==> src/rtl/pcileech_perst_ctl.sv <==
// pcileech_perst_ctl: PERST# synchroniser, glitch filter, PCIe reset stretcher and WAKE# driver.
// Ports: clk, rst (async, active-high), pcie_perst_n_pin, wake_req -> pcie_perst_n_flt, pcie_rst,
//        pcie_wake_n, wake_busy, perst_count[15:0].
// Build option: define PCILEECH_PERST_DEBOUNCE_EN to enable the DEBOUNCE_CYCLES filter.
module pcileech_perst_ctl #(
  parameter int unsigned DEBOUNCE_CYCLES   = 1000,
  parameter int unsigned RST_HOLD_CYCLES   = 100,
  parameter int unsigned WAKE_PULSE_CYCLES = 10000
) (
  input  logic        clk,
  input  logic        rst,
  input  logic        pcie_perst_n_pin,
  input  logic        wake_req,
  output logic        pcie_perst_n_flt,
  output logic        pcie_rst,
  output logic        pcie_wake_n,
  output logic        wake_busy,
  output logic [15:0] perst_count
);

  if (DEBOUNCE_CYCLES < 1 || DEBOUNCE_CYCLES > 65535) begin : g_bad_db
    $error("DEBOUNCE_CYCLES out of range");
  end
  if (RST_HOLD_CYCLES < 1 || RST_HOLD_CYCLES > 65535) begin : g_bad_hold
    $error("RST_HOLD_CYCLES out of range");
  end
  if (WAKE_PULSE_CYCLES < 1 || WAKE_PULSE_CYCLES > 65535) begin : g_bad_wake
    $error("WAKE_PULSE_CYCLES out of range");
  end

  localparam logic [15:0] HOLD_MAX = 16'(RST_HOLD_CYCLES - 1);
  localparam logic [15:0] WAKE_MAX = 16'(WAKE_PULSE_CYCLES - 1);

  typedef enum logic [1:0] {
    S_PERST,
    S_HOLD,
    S_RUN,
    S_WAKE
  } state_t;

  state_t      state, state_nx;
  logic [15:0] hold_cnt, hold_nx;
  logic [15:0] wake_cnt, wake_nx;
  logic        sync1;
  logic        s;
  logic        flt_d;
  logic        rise;
  logic        fall;

  // Both stages reset low so PERST# reads as asserted until the pin is seen.
  always_ff @(posedge clk or posedge rst) begin
    if (rst) begin
      sync1 <= 1'b0;
      s     <= 1'b0;
    end else begin
      sync1 <= pcie_perst_n_pin;
      s     <= sync1;
    end
  end

`ifdef PCILEECH_PERST_DEBOUNCE_EN
  localparam logic [15:0] DB_MAX = 16'(DEBOUNCE_CYCLES - 1);

  logic [15:0] cnt;

  always_ff @(posedge clk or posedge rst) begin
    if (rst) begin
      cnt              <= 16'd0;
      pcie_perst_n_flt <= 1'b0;
    end else if (s != pcie_perst_n_flt) begin
      if (cnt == DB_MAX) begin
        pcie_perst_n_flt <= s;
        cnt              <= 16'd0;
      end else begin
        cnt <= cnt + 16'd1;
      end
    end else begin
      cnt <= 16'd0;
    end
  end
`else
  always_ff @(posedge clk or posedge rst) begin
    if (rst) begin
      pcie_perst_n_flt <= 1'b0;
    end else begin
      pcie_perst_n_flt <= s;
    end
  end
`endif

  // Edge detect on the filtered level; flt_d resets to the same level as
  // the filter so reset release never looks like an edge.
  always_ff @(posedge clk or posedge rst) begin
    if (rst) begin
      flt_d <= 1'b0;
    end else begin
      flt_d <= pcie_perst_n_flt;
    end
  end

  assign rise = pcie_perst_n_flt & ~flt_d;
  assign fall = ~pcie_perst_n_flt & flt_d;

  always_comb begin
    state_nx = state;
    hold_nx  = hold_cnt;
    wake_nx  = wake_cnt;
    unique case (state)
      S_PERST: begin
        if (rise) begin
          state_nx = S_HOLD;
          hold_nx  = HOLD_MAX;
        end else if (wake_req) begin
          state_nx = S_WAKE;
          wake_nx  = WAKE_MAX;
        end
      end
      S_HOLD: begin
        if (fall) begin
          state_nx = S_PERST;
        end else if (hold_cnt == 16'd0) begin
          state_nx = S_RUN;
        end else begin
          hold_nx = hold_cnt - 16'd1;
        end
      end
      S_RUN: begin
        if (fall) begin
          state_nx = S_PERST;
        end
      end
      S_WAKE: begin
        if (rise) begin
          state_nx = S_HOLD;
          hold_nx  = HOLD_MAX;
        end else if (wake_cnt == 16'd0) begin
          state_nx = S_PERST;
        end else begin
          wake_nx = wake_cnt - 16'd1;
        end
      end
      default: state_nx = S_PERST;
    endcase
  end

  // Outputs are registered from the next state so they change on the
  // same edge as the state transition.
  always_ff @(posedge clk or posedge rst) begin
    if (rst) begin
      state       <= S_PERST;
      hold_cnt    <= 16'd0;
      wake_cnt    <= 16'd0;
      pcie_rst    <= 1'b1;
      pcie_wake_n <= 1'b1;
      wake_busy   <= 1'b0;
    end else begin
      state       <= state_nx;
      hold_cnt    <= hold_nx;
      wake_cnt    <= wake_nx;
      pcie_rst    <= (state_nx != S_RUN);
      pcie_wake_n <= (state_nx != S_WAKE);
      wake_busy   <= (state_nx == S_WAKE);
    end
  end

  always_ff @(posedge clk or posedge rst) begin
    if (rst) begin
      perst_count <= 16'd0;
    end else if (fall && perst_count != 16'hFFFF) begin
      perst_count <= perst_count + 16'd1;
    end
  end

endmodule
==> config.mk <==
export PLATFORM = asap7
export DESIGN_NAME = pcileech_perst_ctl
export DESIGN_NICKNAME = d
export VERILOG_FILES = /design/src/rtl/pcileech_perst_ctl.sv
export SDC_FILE = /design/constraint.sdc
export NUM_CORES = 1
export LEC_CHECK = 0
export BUFFER_PORTS_ARGS = -buffer_cell BUFx2_ASAP7_75t_R
export CAP_MARGIN = 20
export CORE_ASPECT_RATIO = 0.8
export CORE_MARGIN = 0.5
export CORE_UTILIZATION = 48
export CORNER = TC
export CTS_CLUSTER_SIZE = 28
export DETAILED_ROUTE_END_ITERATION = 10
export PLACE_DENSITY = 0.78
export SYNTH_ARGS = -nofsm -noshare
export SYNTH_HDL_FRONTEND = slang
export SYNTH_SLANG_ARGS = --single-unit
==> constraint.sdc <==
# times in ps, capacitances in fF
create_clock -name clk -period 390 [get_ports clk]
set_input_delay 39 -clock clk [delete_from_list [all_inputs] [get_ports clk]]
set_output_delay 39 -clock clk [all_outputs]
set_load 0.5 [all_outputs]
======== After elaboration in Yosys (flattened, before gate mapping) ========
Cells that the tools add are included.
storage, ports and cells
  flip-flop bits (word level) ............. 57
  bits in latches ......................... 0
  RAM bits ................................ 0
  ROM bits ................................ 0
  input port bits ......................... 4
  memories ................................ 0
operators by class
  add/sub/neg operators ................... 3
  multiply operators ...................... 0
  divide/modulo/power cells ............... 0
  $lt $le $gt $ge ......................... 0
  equality and inequality tests ........... 14
  shift-type cells ........................ 0
  mux-type cells .......................... 17
  bitwise operators ....................... 4
  reduce and logical (&&, ||, !) cells .... 9
operators with widths
  cell                                                                     number
  16-bit 2-to-1 mux                                                        7
  16-bit case mux with 2 select lines                                      2
  16-bit logical NOT                                                       2
  16-bit by 1-bit subtractor with 16-bit output, second input constant     2
  16-bit by 1-bit adder with 16-bit output, second input constant          1
  16-bit inequality test, second input constant                            1
  2-bit inequality test, second input constant                             8
  2-bit 2-to-1 mux                                                         7
  2-bit case mux with 4 select lines                                       1
  2-bit == test, second input constant                                     3
  5-bit AND reduction                                                      1
  4-bit AND reduction                                                      1
  2-bit nonzero test                                                       2
  1-bit AND                                                                2
  2-bit by 1-bit == test with 1-bit output, second input constant          1
  2-bit logical NOT                                                        1
  2-bit by 1-bit inequality test with 1-bit output, second input constant  1
  1-bit NOT                                                                2
  2-bit OR reduction                                                       1
  1-bit logical AND                                                        1

======== Longest topological paths before layout ========
Gate-level depths: netlist of run 1.
  depth after elaboration ................. 5
  depth in mapped cells ................... 9
  depth with buffers taken out ............ 6

======== Worst setup path before layout of run 1 ========
OpenSTA, ideal clock, no wires.
  path kind ............................... register to register
  from .................................... register hold_cnt[0]
  to ...................................... register hold_cnt[2]
  library setup time ...................... 23.8 ps
  arrival ................................. 273.0 ps
  setup slack ............................. 93.2 ps
  stages on the path, launching flop included .. 7
  buffers on the path ..................... 1
  clock period less this slack ............ 296.8 ps
  cell sequence ........................... DFFASRHQNx1 > AND5x1 > AND4x1 > OAI21x1 > BUFx3 > AO21x1 > OAI21x1
on the way
  word-level cells in the longest chain between the ends .. 4
  elaborated cells between the ends (all ways) .. 7
ends and longest elaborated chain
  element                                        RTL line  text
  start: declaration                             42        logic [15:0] hold_cnt, hold_nx;
  start signal: assignment                       158       hold_cnt <= hold_nx;
  16-bit by 1-bit subtractor with 16-bit output  124       hold_nx = hold_cnt - 16'd1;
  16-bit 2-to-1 mux                              121       end else if (hold_cnt == 16'd0) begin
  16-bit 2-to-1 mux                              119       if (fall) begin
  16-bit case mux with 2 select lines            108       unique case (state)
Several ways; a longest one is shown, not always the timed one. The select of a mux whose other input is x is not followed.
A chain may end at the register's enable or synchronous reset.

======== Worst setup path in the final report of run 1 ========
  from .................................... register state[0]
  to ...................................... register wake_cnt[0]
on the way
  word-level cells in the longest chain between the ends .. 3
  elaborated cells between the ends (all ways) .. 9
ends and longest elaborated chain
  element                                                                       RTL line  text
  start: declaration                                                            41        state_t state, state_nx;
  start signal: assignment                                                      157       state <= state_nx;
  2-bit == test or 2-bit logical NOT (tied branches)                            108
  2-bit inequality test (no source line) or 2-bit nonzero test (tied branches)  n/a
  5-bit AND reduction (no source line)                                          n/a
  end signal: assignment                                                        159       wake_cnt <= wake_nx;
  end: declaration                                                              43        logic [15:0] wake_cnt, wake_nx;
Several ways; a longest one is shown, not always the timed one.

==> results of run 1 <==
## cell usage after synthesis, types with 4 or more instances
library cell  number  area, sq um
DFFASRHQNx1       57        21.61
INVx1             43        1.881
AO21x1            22        1.925
OR3x1             17        1.487
AND3x1            16        1.400
OAI21x1           15        1.750
XNOR2x2           15        2.406
NAND2x1           14        1.225
OA21x2            11        1.123
OR2x2             11       0.9623
AND2x2            10       0.8748
AND4x1             9       0.9185
OR4x1              8       0.8165
AND5x1             6       0.6998
AOI21x1            6       0.6998
NOR2x1             4       0.3499
## worst min path at each step
stage,from,endpoint,slack (ps),cells past startpoint
after floorplan,pcie_perst_n_pin,sync1,29,0
after global placement,pcie_perst_n_pin,sync1,45,1
after detailed placement,pcie_perst_n_pin,sync1,44,1
after CTS,pcie_perst_n_pin,sync1,10,3
after global routing,rst,wake_cnt[9],9,2
final,rst,wake_cnt[10],9,2
## per-layer routing
layer	vias up	track usage [%]	wire length, microns
M1	1142	-	-
M2	1677	20.07	290
M3	169	15.15	342
M4	20	2.128	60
M5	0	2.702	15
M6	0	0	0
M7	-	0	0
## state kept, by name, summed over array words and instances, names as in the netlist
name / count
perst_count: 16
pcie_perst_n_flt: 1
pcie_rst: 1
wake_busy: 1
s: 1
hold_cnt: 16
wake_cnt: 16
state: 2
flt_d: 1
pcie_wake_n: 1
sync1: 1
## kinds of logic after synthesis
kind of cell / synth area share, %
and+or+nand+nor: 22.85
other: 0.09668
buffers and inverters: 6.671
xor gates and xnor gates: 6.768
AOI/OAI and AO/OA: 15.86
DFF: 47.76
## power by group
group	leakage [nW]	internal (mW)	switching [mW]
Clock	2.17	0.0773	0.0609
Sequential	9.34	0.172	0.0350
Combinational	25.7	0.0997	0.116
## per-stage QoR
step | power, mW | area, sq um | util, %
finish | 0.5612 | 52.46 | 56.22
global route | 0.5814 | 52.46 | 56.22
CTS | 0.5629 | 52.46 | 56.22
detailed placement | 0.4265 | 50.58 | 54.20
global placement | 0.4235 | 50.58 | 54.20
floorplan | 0.4083 | 47.69 | -
## final cells by class
| cell class | count | area, sq um | share of cell area (%) |
|---|---|---|---|
| Clock inverter | 1 | 0.08748 | 0.1668 |
| Multi-Input combinational cell | 189 | 20.57 | 39.22 |
| Clock buffer | 14 | 1.648 | 3.141 |
| Timing Repair Buffer | 28 | 2.085 | 3.974 |
| Tap cell | 64 | 1.866 | 3.558 |
| Sequential cell | 57 | 21.61 | 41.19 |
| Inverter | 45 | 2.100 | 4.002 |
| Tie cell | 57 | 2.493 | 4.753 |
## repair_timing
action	CTS	global route
hold buffers	2	0
setup endpoints to repair	0	0
hold endpoints to repair	1	0
==> impl_metrics.toml, run 1 <==
[run]
maxCapViolCount = 0

[setup_path]
crit_start = "state[0]"
rr_startpoint = "state[0]"
start_kind = "register"
r2r_end = "wake_cnt[0]"
cp.arrival_ps = 390
slowest_delay_ps = 94
worstPathCellList = "NOR2x2, AND5x1, AO21x1, INVx8, NAND2x1, OA21x2"
critical-path-top-delay-family = "simple AND/OR/NAND/NOR gates"
rrSetupSlack_ps = 44
cp.depth = 6
rr_worst_depth = 6
critPathCapture = "wake_cnt[0]"
end_kind = "register"
path_max_fanout = 9
crit_type = "register to register"
critPathSlowestCell = "DFFASRHQNx1"
worstPathRequired_ps = 433
cp.buffers_inverters = 1

[drt]
vias = 3008
drt_iter0_drc = 58
firstDrtPassIters = 4
wirelength_microns = 708
drt-vias-per-instance = 6.611
wire_per_inst_microns = 1.556
drcViolationCount = 0
ant_nets = 0

[global_route]
grt_first_pass_wirelength_microns = 1171
overflow = 0
grt_pass1_vias = 2705
grt_max_degree = 37
grt_usage_pct = 8.125

[timing]
tightest_slew_ps = 161.7
skew_ps = 3.590
setup_ws_ps = 43.63
finalSetupViolCount = 0
tns_ps = 0
whs_ps = 9.361
fmax_ghz = 2.887
final.period_utilization_pct = 88.81
slew_headroom_pct = 49.46
period_needed_ps = 346.4
rsz0062_at_grt = "no"
hold_viol = 0
maxSlewViolCount = 0

[cells_and_area]
diodes = 0
layout-drive-gt1-share_pct = 26.09
area_delta_synth_final_pct = 15.95
nets = 391
fin_cells = 455
fill_cells = 485
mostFrequentLayoutCells = "DFFASRHQNx1 (57), TIEHIx1 (57), INVx1 (42)"

[clock_tree]
clock_path_buffers = 2
postCtsSetupBuffers = 0
clk_latency_ps = 60
clk_pin_slew_worst_paths_ps = 20
cts_resized = 0
root_buffer = "BUFx4"
cts_tree = "built"
cts_max_level = 3
numCtsBuffers = 9
cts.sinks = 57

[die]
dieArea_sq_um = 114.8
floorplan.initialDensity_pct = 48.48
ioPinCount = 24
die_width_microns = 11.85
core-area_sq_um = 93.31
die-height_microns = 9.683
rows = 32

[worst_hold_path]
min_path_type = "input pin to async pin"

[synth]
yosysSeqAreaShare_pct = 47.76
synth_flop_cell = "DFFASRHQNx1"
synthDistinctLibCells = 38
ys_warn_count = 1
synthCells = 299
synth_area_sq_um = 45.24
syn_avg_cell_area_sq_um = 0.1513
ys_ff_latch = 57
synth-async-reset-ratio_pct = 100.0

[placement]
place_inst = 438
pre_cts_ws_ps = 47.93
io_buffers = 23
place_congestion = 0.5562
detailed_place_hpwl_microns = 521.7

[status]
status = "finished, final reports clean"

[power_and_ir_drop]
p_leak_nw = 37.18
ir_drop_v = 0.003736
p_per_area_nw_per_um2 = 10700
Power figures use the tool's default switching activity.
==> inputs of run 2 (changes only) <==
==> constraint.sdc (replaced) <==
# times in ps, capacitances in fF
create_clock -name clk -period 335 [get_ports clk]
set_input_delay 33.5 -clock clk [delete_from_list [all_inputs] [get_ports clk]]
set_output_delay 33.5 -clock clk [all_outputs]
set_load 0.5 [all_outputs]
==> run 2 against run 1 <==
Cell count grew 3.3%. Non-clock buffer count rose by 15. Via count is 2.7% higher. Combinational power is 30% higher. Count of clock-buffer cells in the layout shrank 1. Worst setup slack worse by 23 ps. Critical endpoint is now wake_cnt[3]. Cell area is 2.2% higher. Clock skew increased by 0.65 ps.
==> impl_metrics.toml, run 2 (synthesis results as in run 1) <==
[status]
status = "finished, final reports clean"

[drt]
vias = 3089
drt-m2-wl_microns = 297
wl_m3_microns = 365
firstDrtPassIters = 4
wirelength_microns = 724
wire_per_inst_microns = 1.540
drcViolationCount = 0
ant_nets = 0
wl_m4_microns = 49
drt_iter0_drc = 82
drt-vias-per-instance = 6.572

[timing]
tns_ps = 0
rsz0062_at_grt = "no"
setup_ws_ps = 20.93
fmax_ghz = 3.184
maxSlewViolCount = 0
period_needed_ps = 314.1
slew_headroom_pct = 57.67
whs_ps = 6.250
skew_ps = 4.235
final.period_utilization_pct = 93.75
hold_viol = 0
tightest_slew_ps = 135.5
finalSetupViolCount = 0

[clock_tree]
clk_latency_ps = 61
numCtsBuffers = 9
postCtsSetupBuffers = 0
cts.sinks = 57
clk_pin_slew_worst_paths_ps = 21
root_buffer = "BUFx4"
cts_tree = "built"
cts_max_level = 3
clock_path_buffers = 2

[power_and_ir_drop]
p_per_area_nw_per_um2 = 12310
p_leak_nw = 39.08
intPower_mw = 0.4093
seqPwrFrac_pct = 35.0
swShare_pct = 38.00
ir_drop_v = 0.004765
switchingPower_mw = 0.2509
p_comb_share_pct = 42.4
p_clk_share_pct = 22.6

[cells_and_area]
area_delta_synth_final_pct = 18.50
nets = 406
diodes = 0
final_util_pct = 57.45
layout-drive-gt1-share_pct = 28.82
fin_cells = 470
mostFrequentLayoutCells = "DFFASRHQNx1 (57), TIEHIx1 (57), INVx1 (42)"
top_regs = "hold_cnt: 16 flops, perst_count: 16 flops, wake_cnt: 16 flops"

[setup_path]
rr_startpoint = "state[1]"
path_max_fanout = 7
crit_type = "register to register"
end_kind = "register"
worstPathRequired_ps = 389
cp.arrival_ps = 368
crit_start = "state[1]"
start_kind = "register"

[placement]
pre_cts_ws_ps = 24.71
place_congestion = 0.5543
place_inst = 452
detailed_place_hpwl_microns = 544.1
io_buffers = 23

[global_route]
grt_pass1_vias = 2784
grt_usage_pct = 8.439
overflow = 0
grt_first_pass_wirelength_microns = 1221
grt_max_degree = 23

[run]
maxCapViolCount = 0

[worst_hold_path]
min_from = "pcie_perst_n_pin"
min_path_type = "input pin to register"

[die]
dieArea_sq_um = 114.8
die_width_microns = 11.85
rows = 32
ioPinCount = 24
die-height_microns = 9.683
core-area_sq_um = 93.31
floorplan.initialDensity_pct = 48.48
run 2: worst paths after layout:
check	end	slack, ps	depth (start not counted)
setup reg to reg	wake_cnt[3]	21	6
hold reg to reg	s	47	1
min in group asynchronous	wake_cnt[8]	8	3
setup / recovery	wake_cnt[3]	21	6
hold / removal	sync1	6	3
max in group asynchronous	hold_cnt[11]	237	4
run 2: routing by layer:
metal / GRT usage (%) / vias up / part of all wire [%]
M1: - / 1173 / -
M2: 20.11 / 1737 / 41
M3: 16.58 / 163 / 50
M4: 2.589 / 16 / 6.8
M5: 2.055 / 0 / 1.5
M6: 0 / 0 / 0
M7: 0 / - / 0
run 2: cell type report:
class	count	area [sq um]
flip-flops and latches	57	21.61
clock buffers	13	1.443
inverters	45	2.100
repair buffers	43	3.383
tie cells	57	2.493
well taps	64	1.866
clock inverters	2	0.1458
fillers	460	39.70
multi-input cells	189	20.57
run 2: metrics by stage:
step	cell area (sq um)	total power [mW]
after global placement	51.80	0.5105
after floorplan	47.69	0.4753
after CTS	53.61	0.6628
after detailed placement	51.80	0.5152
after global routing	53.61	0.6854
final	53.61	0.6602
run 2: power by group through the flow:
stage	Combinational (mW)	Sequential, mW	Clock (mW)
final	0.280	0.231	0.149
after detailed placement	0.280	0.235	0
after floorplan	0.242	0.233	0
after global placement	0.276	0.235	0
after global routing	0.295	0.234	0.157
after CTS	0.281	0.231	0.151
run 2: worst max-delay path: stages, from the launching register on:
cell         delay [ps]
DFFASRHQNx1          88
OR2x6                44
AO22x2               36
AO21x1               42
BUFx3                34
OR4x1                40
AO21x1               22
run 2: timing repair:
action,CTS,global route
endpoints found under the hold margin,18,0
gates resized for setup,0,0
hold buffers,3,0
==> inputs of run 3 (changes only) <==
--- a/config.mk
+++ b/config.mk
@@ -7,13 +7,15 @@
 export LEC_CHECK = 0
 export BUFFER_PORTS_ARGS = -buffer_cell BUFx2_ASAP7_75t_R
 export CAP_MARGIN = 20
+export CELL_PAD_IN_SITES_DETAIL_PLACEMENT = 0
+export CELL_PAD_IN_SITES_GLOBAL_PLACEMENT = 2
 export CORE_ASPECT_RATIO = 0.8
 export CORE_MARGIN = 0.5
-export CORE_UTILIZATION = 48
+export CORE_UTILIZATION = 42
 export CORNER = TC
 export CTS_CLUSTER_SIZE = 28
 export DETAILED_ROUTE_END_ITERATION = 10
-export PLACE_DENSITY = 0.78
+export PLACE_DENSITY = 0.91
 export SYNTH_ARGS = -nofsm -noshare
 export SYNTH_HDL_FRONTEND = slang
 export SYNTH_SLANG_ARGS = --single-unit
==> constraint.sdc (replaced) <==
# times in ps, capacitances in fF
create_clock -name clk -period 330 [get_ports clk]
set_input_delay 33 -clock clk [delete_from_list [all_inputs] [get_ports clk]]
set_output_delay 33 -clock clk [all_outputs]
set_load 0.5 [all_outputs]
==> run 3 against run 2 <==
Register-to-register slack gained 6 ps. Sequential power is essentially flat. Cell area increased by 0.65%. Worst hold slack gained 2.0 ps. Clock skew is 0.55 ps lower. Sequential share of layout area fell by 0.26 points. Critical endpoint unchanged. Largest power group unchanged.
==> impl_metrics.toml, run 3 (synthesis results as in run 1) <==
[status]
status = "finished, final reports clean"

[clock_tree]
numCtsBuffers = 9
cts.sinks = 57
clk_latency_ps = 62
cts_tree = "built"
clock_path_buffers = 2
clk_pin_slew_worst_paths_ps = 21
postCtsSetupBuffers = 0
root_buffer = "BUFx4"
cts_max_level = 3

[setup_path]
start_kind = "register"
critPathMostFrequentCell = "AO21x1"
rr_worst_depth = 6
rrSetupSlack_ps = 27
rr_startpoint = "wake_cnt[2]"
critical-path-top-delay-family = "simple AND/OR/NAND/NOR gates"
cp.arrival_ps = 348
critPathSlowestCell = "DFFASRHQNx1"
worstPathRequired_ps = 375
end_kind = "register"
path_max_fanout = 6
cp.buffers_inverters = 1
worstPathCellList = "AND5x1, AND3x1, AO21x1, BUFx3, OR4x1, AO21x1"
crit_type = "register to register"
r2r_end = "wake_cnt[3]"
slowest_delay_ps = 72

[drt]
drcViolationCount = 0
wire_per_inst_microns = 1.584
drt_iter0_drc = 77
ant_nets = 0
firstDrtPassIters = 3
wl_m4_microns = 58
drt-m2-wl_microns = 322
vias = 3107
wl_m3_microns = 360
wirelength_microns = 754
drt-vias-per-instance = 6.527

[run]
maxCapViolCount = 0

[global_route]
grt_usage_pct = 7.577
grt_first_pass_wirelength_microns = 1277
grt_max_degree = 26
grt_pass1_vias = 2829
overflow = 0

[worst_hold_path]
min_path_type = "input pin to async pin"

[cells_and_area]
final_util_pct = 50.87
regArea_sq_um = 21.61
layout-drive-gt1-share_pct = 29.17
fin_cells = 476
fin_area_sq_um = 53.96
diodes = 0
fill_cells = 573
top_regs = "hold_cnt: 16 flops, perst_count: 16 flops, wake_cnt: 16 flops"
nets = 407
area_delta_synth_final_pct = 19.27
multi_input_comb_area_sq_um = 20.57
mostFrequentLayoutCells = "DFFASRHQNx1 (57), TIEHIx1 (57), INVx1 (42)"

[die]
die_width_microns = 12.60
floorplan.initialDensity_pct = 42.65
die-height_microns = 10.28
rows = 34
ioPinCount = 24
dieArea_sq_um = 129.6
core-area_sq_um = 106.1

[timing]
tightest_slew_ps = 139.2
finalSetupViolCount = 0
fmax_ghz = 3.297
rsz0062_at_grt = "no"
slew_headroom_pct = 56.50
hold_viol = 0
tns_ps = 0
maxSlewViolCount = 0
period_needed_ps = 303.3
final.period_utilization_pct = 91.90
skew_ps = 3.688

[placement]
placed_area_sq_um = 51.92
place_inst = 456
place_congestion = 0.5859
detailed_place_hpwl_microns = 560.3
io_buffers = 23

[power_and_ir_drop]
ir_drop_v = 0.002428
p_per_area_nw_per_um2 = 12630
p_leak_nw = 39.29
==> run 3: worst max path at each step <==
stage                       to      startpoint  cells after the start
2_1_floorplan      hold_cnt[2]     hold_cnt[0]                      6
3_3_place_gp   perst_count[12]  perst_count[1]                      5
3_5_place_dp   perst_count[12]  perst_count[1]                      5
4_1_cts            wake_cnt[3]     wake_cnt[2]                      6
5_1_grt            wake_cnt[3]     wake_cnt[2]                      6
6_report           wake_cnt[3]     wake_cnt[2]                      6
==> run 3: timing repair <==
action / 4_1_cts / 5_1_grt
resized for setup: 0 / 0
endpoints found under the hold margin: 21 / 1
hold buffers: 3 / 1
==> run 3: worst reg2reg max path, delay by kind of cell (launching register included) <==
kind | cells | stage delay [ps]
AOI/OAI and AO/OA | 2 | 61
and+or+nand+nor | 3 | 119
DFF | 1 | 72
buffers and inverters | 1 | 34
==> run 3: per-layer routing <==
| metal | share of wire [%] | GRT usage (%) | vias to the layer above |
|---|---|---|---|
| M6 | 0 | 0 | 0 |
| M5 | 1.6 | 2.119 | 0 |
| M2 | 43 | 19.11 | 1766 |
| M3 | 48 | 13.60 | 149 |
| M1 | - | - | 1176 |
| M7 | 0 | 0 | - |
| M4 | 7.7 | 2.678 | 16 |
==> run 3: cell type report <==
type	count	share of cell area (%)
inverter	45	3.891
multi-input combinational	189	38.12
tie	57	4.620
clock buffer	11	2.405
timing repair buffer	44	6.404
tap	68	3.675
clock inverter	5	0.8376
sequential	57	40.04
==> run 3: where the power goes <==
| group | internal [mW] | leakage, nW | switching [mW] | total [mW] |
|---|---|---|---|---|
| combinational | 0.131 | 27.8 | 0.159 | 0.290 |
| clock | 0.0793 | 2.16 | 0.0842 | 0.163 |
| sequential | 0.203 | 9.34 | 0.0253 | 0.228 |
| total | 0.413 | 39.3 | 0.269 | 0.682 |
==> run 3: through the flow <==
stage | power, mW | setup WS (ps) | hold WS, ps
after CTS | 0.6849 | 29.03 | 2.095
final | 0.6816 | 26.74 | 8.285
after floorplan | 0.4825 | 33.19 | 22.62
after global routing | 0.7077 | 20.49 | 7.816
after detailed placement | 0.5221 | 30.42 | 38.99
after global placement | 0.5194 | 35.75 | 38.47
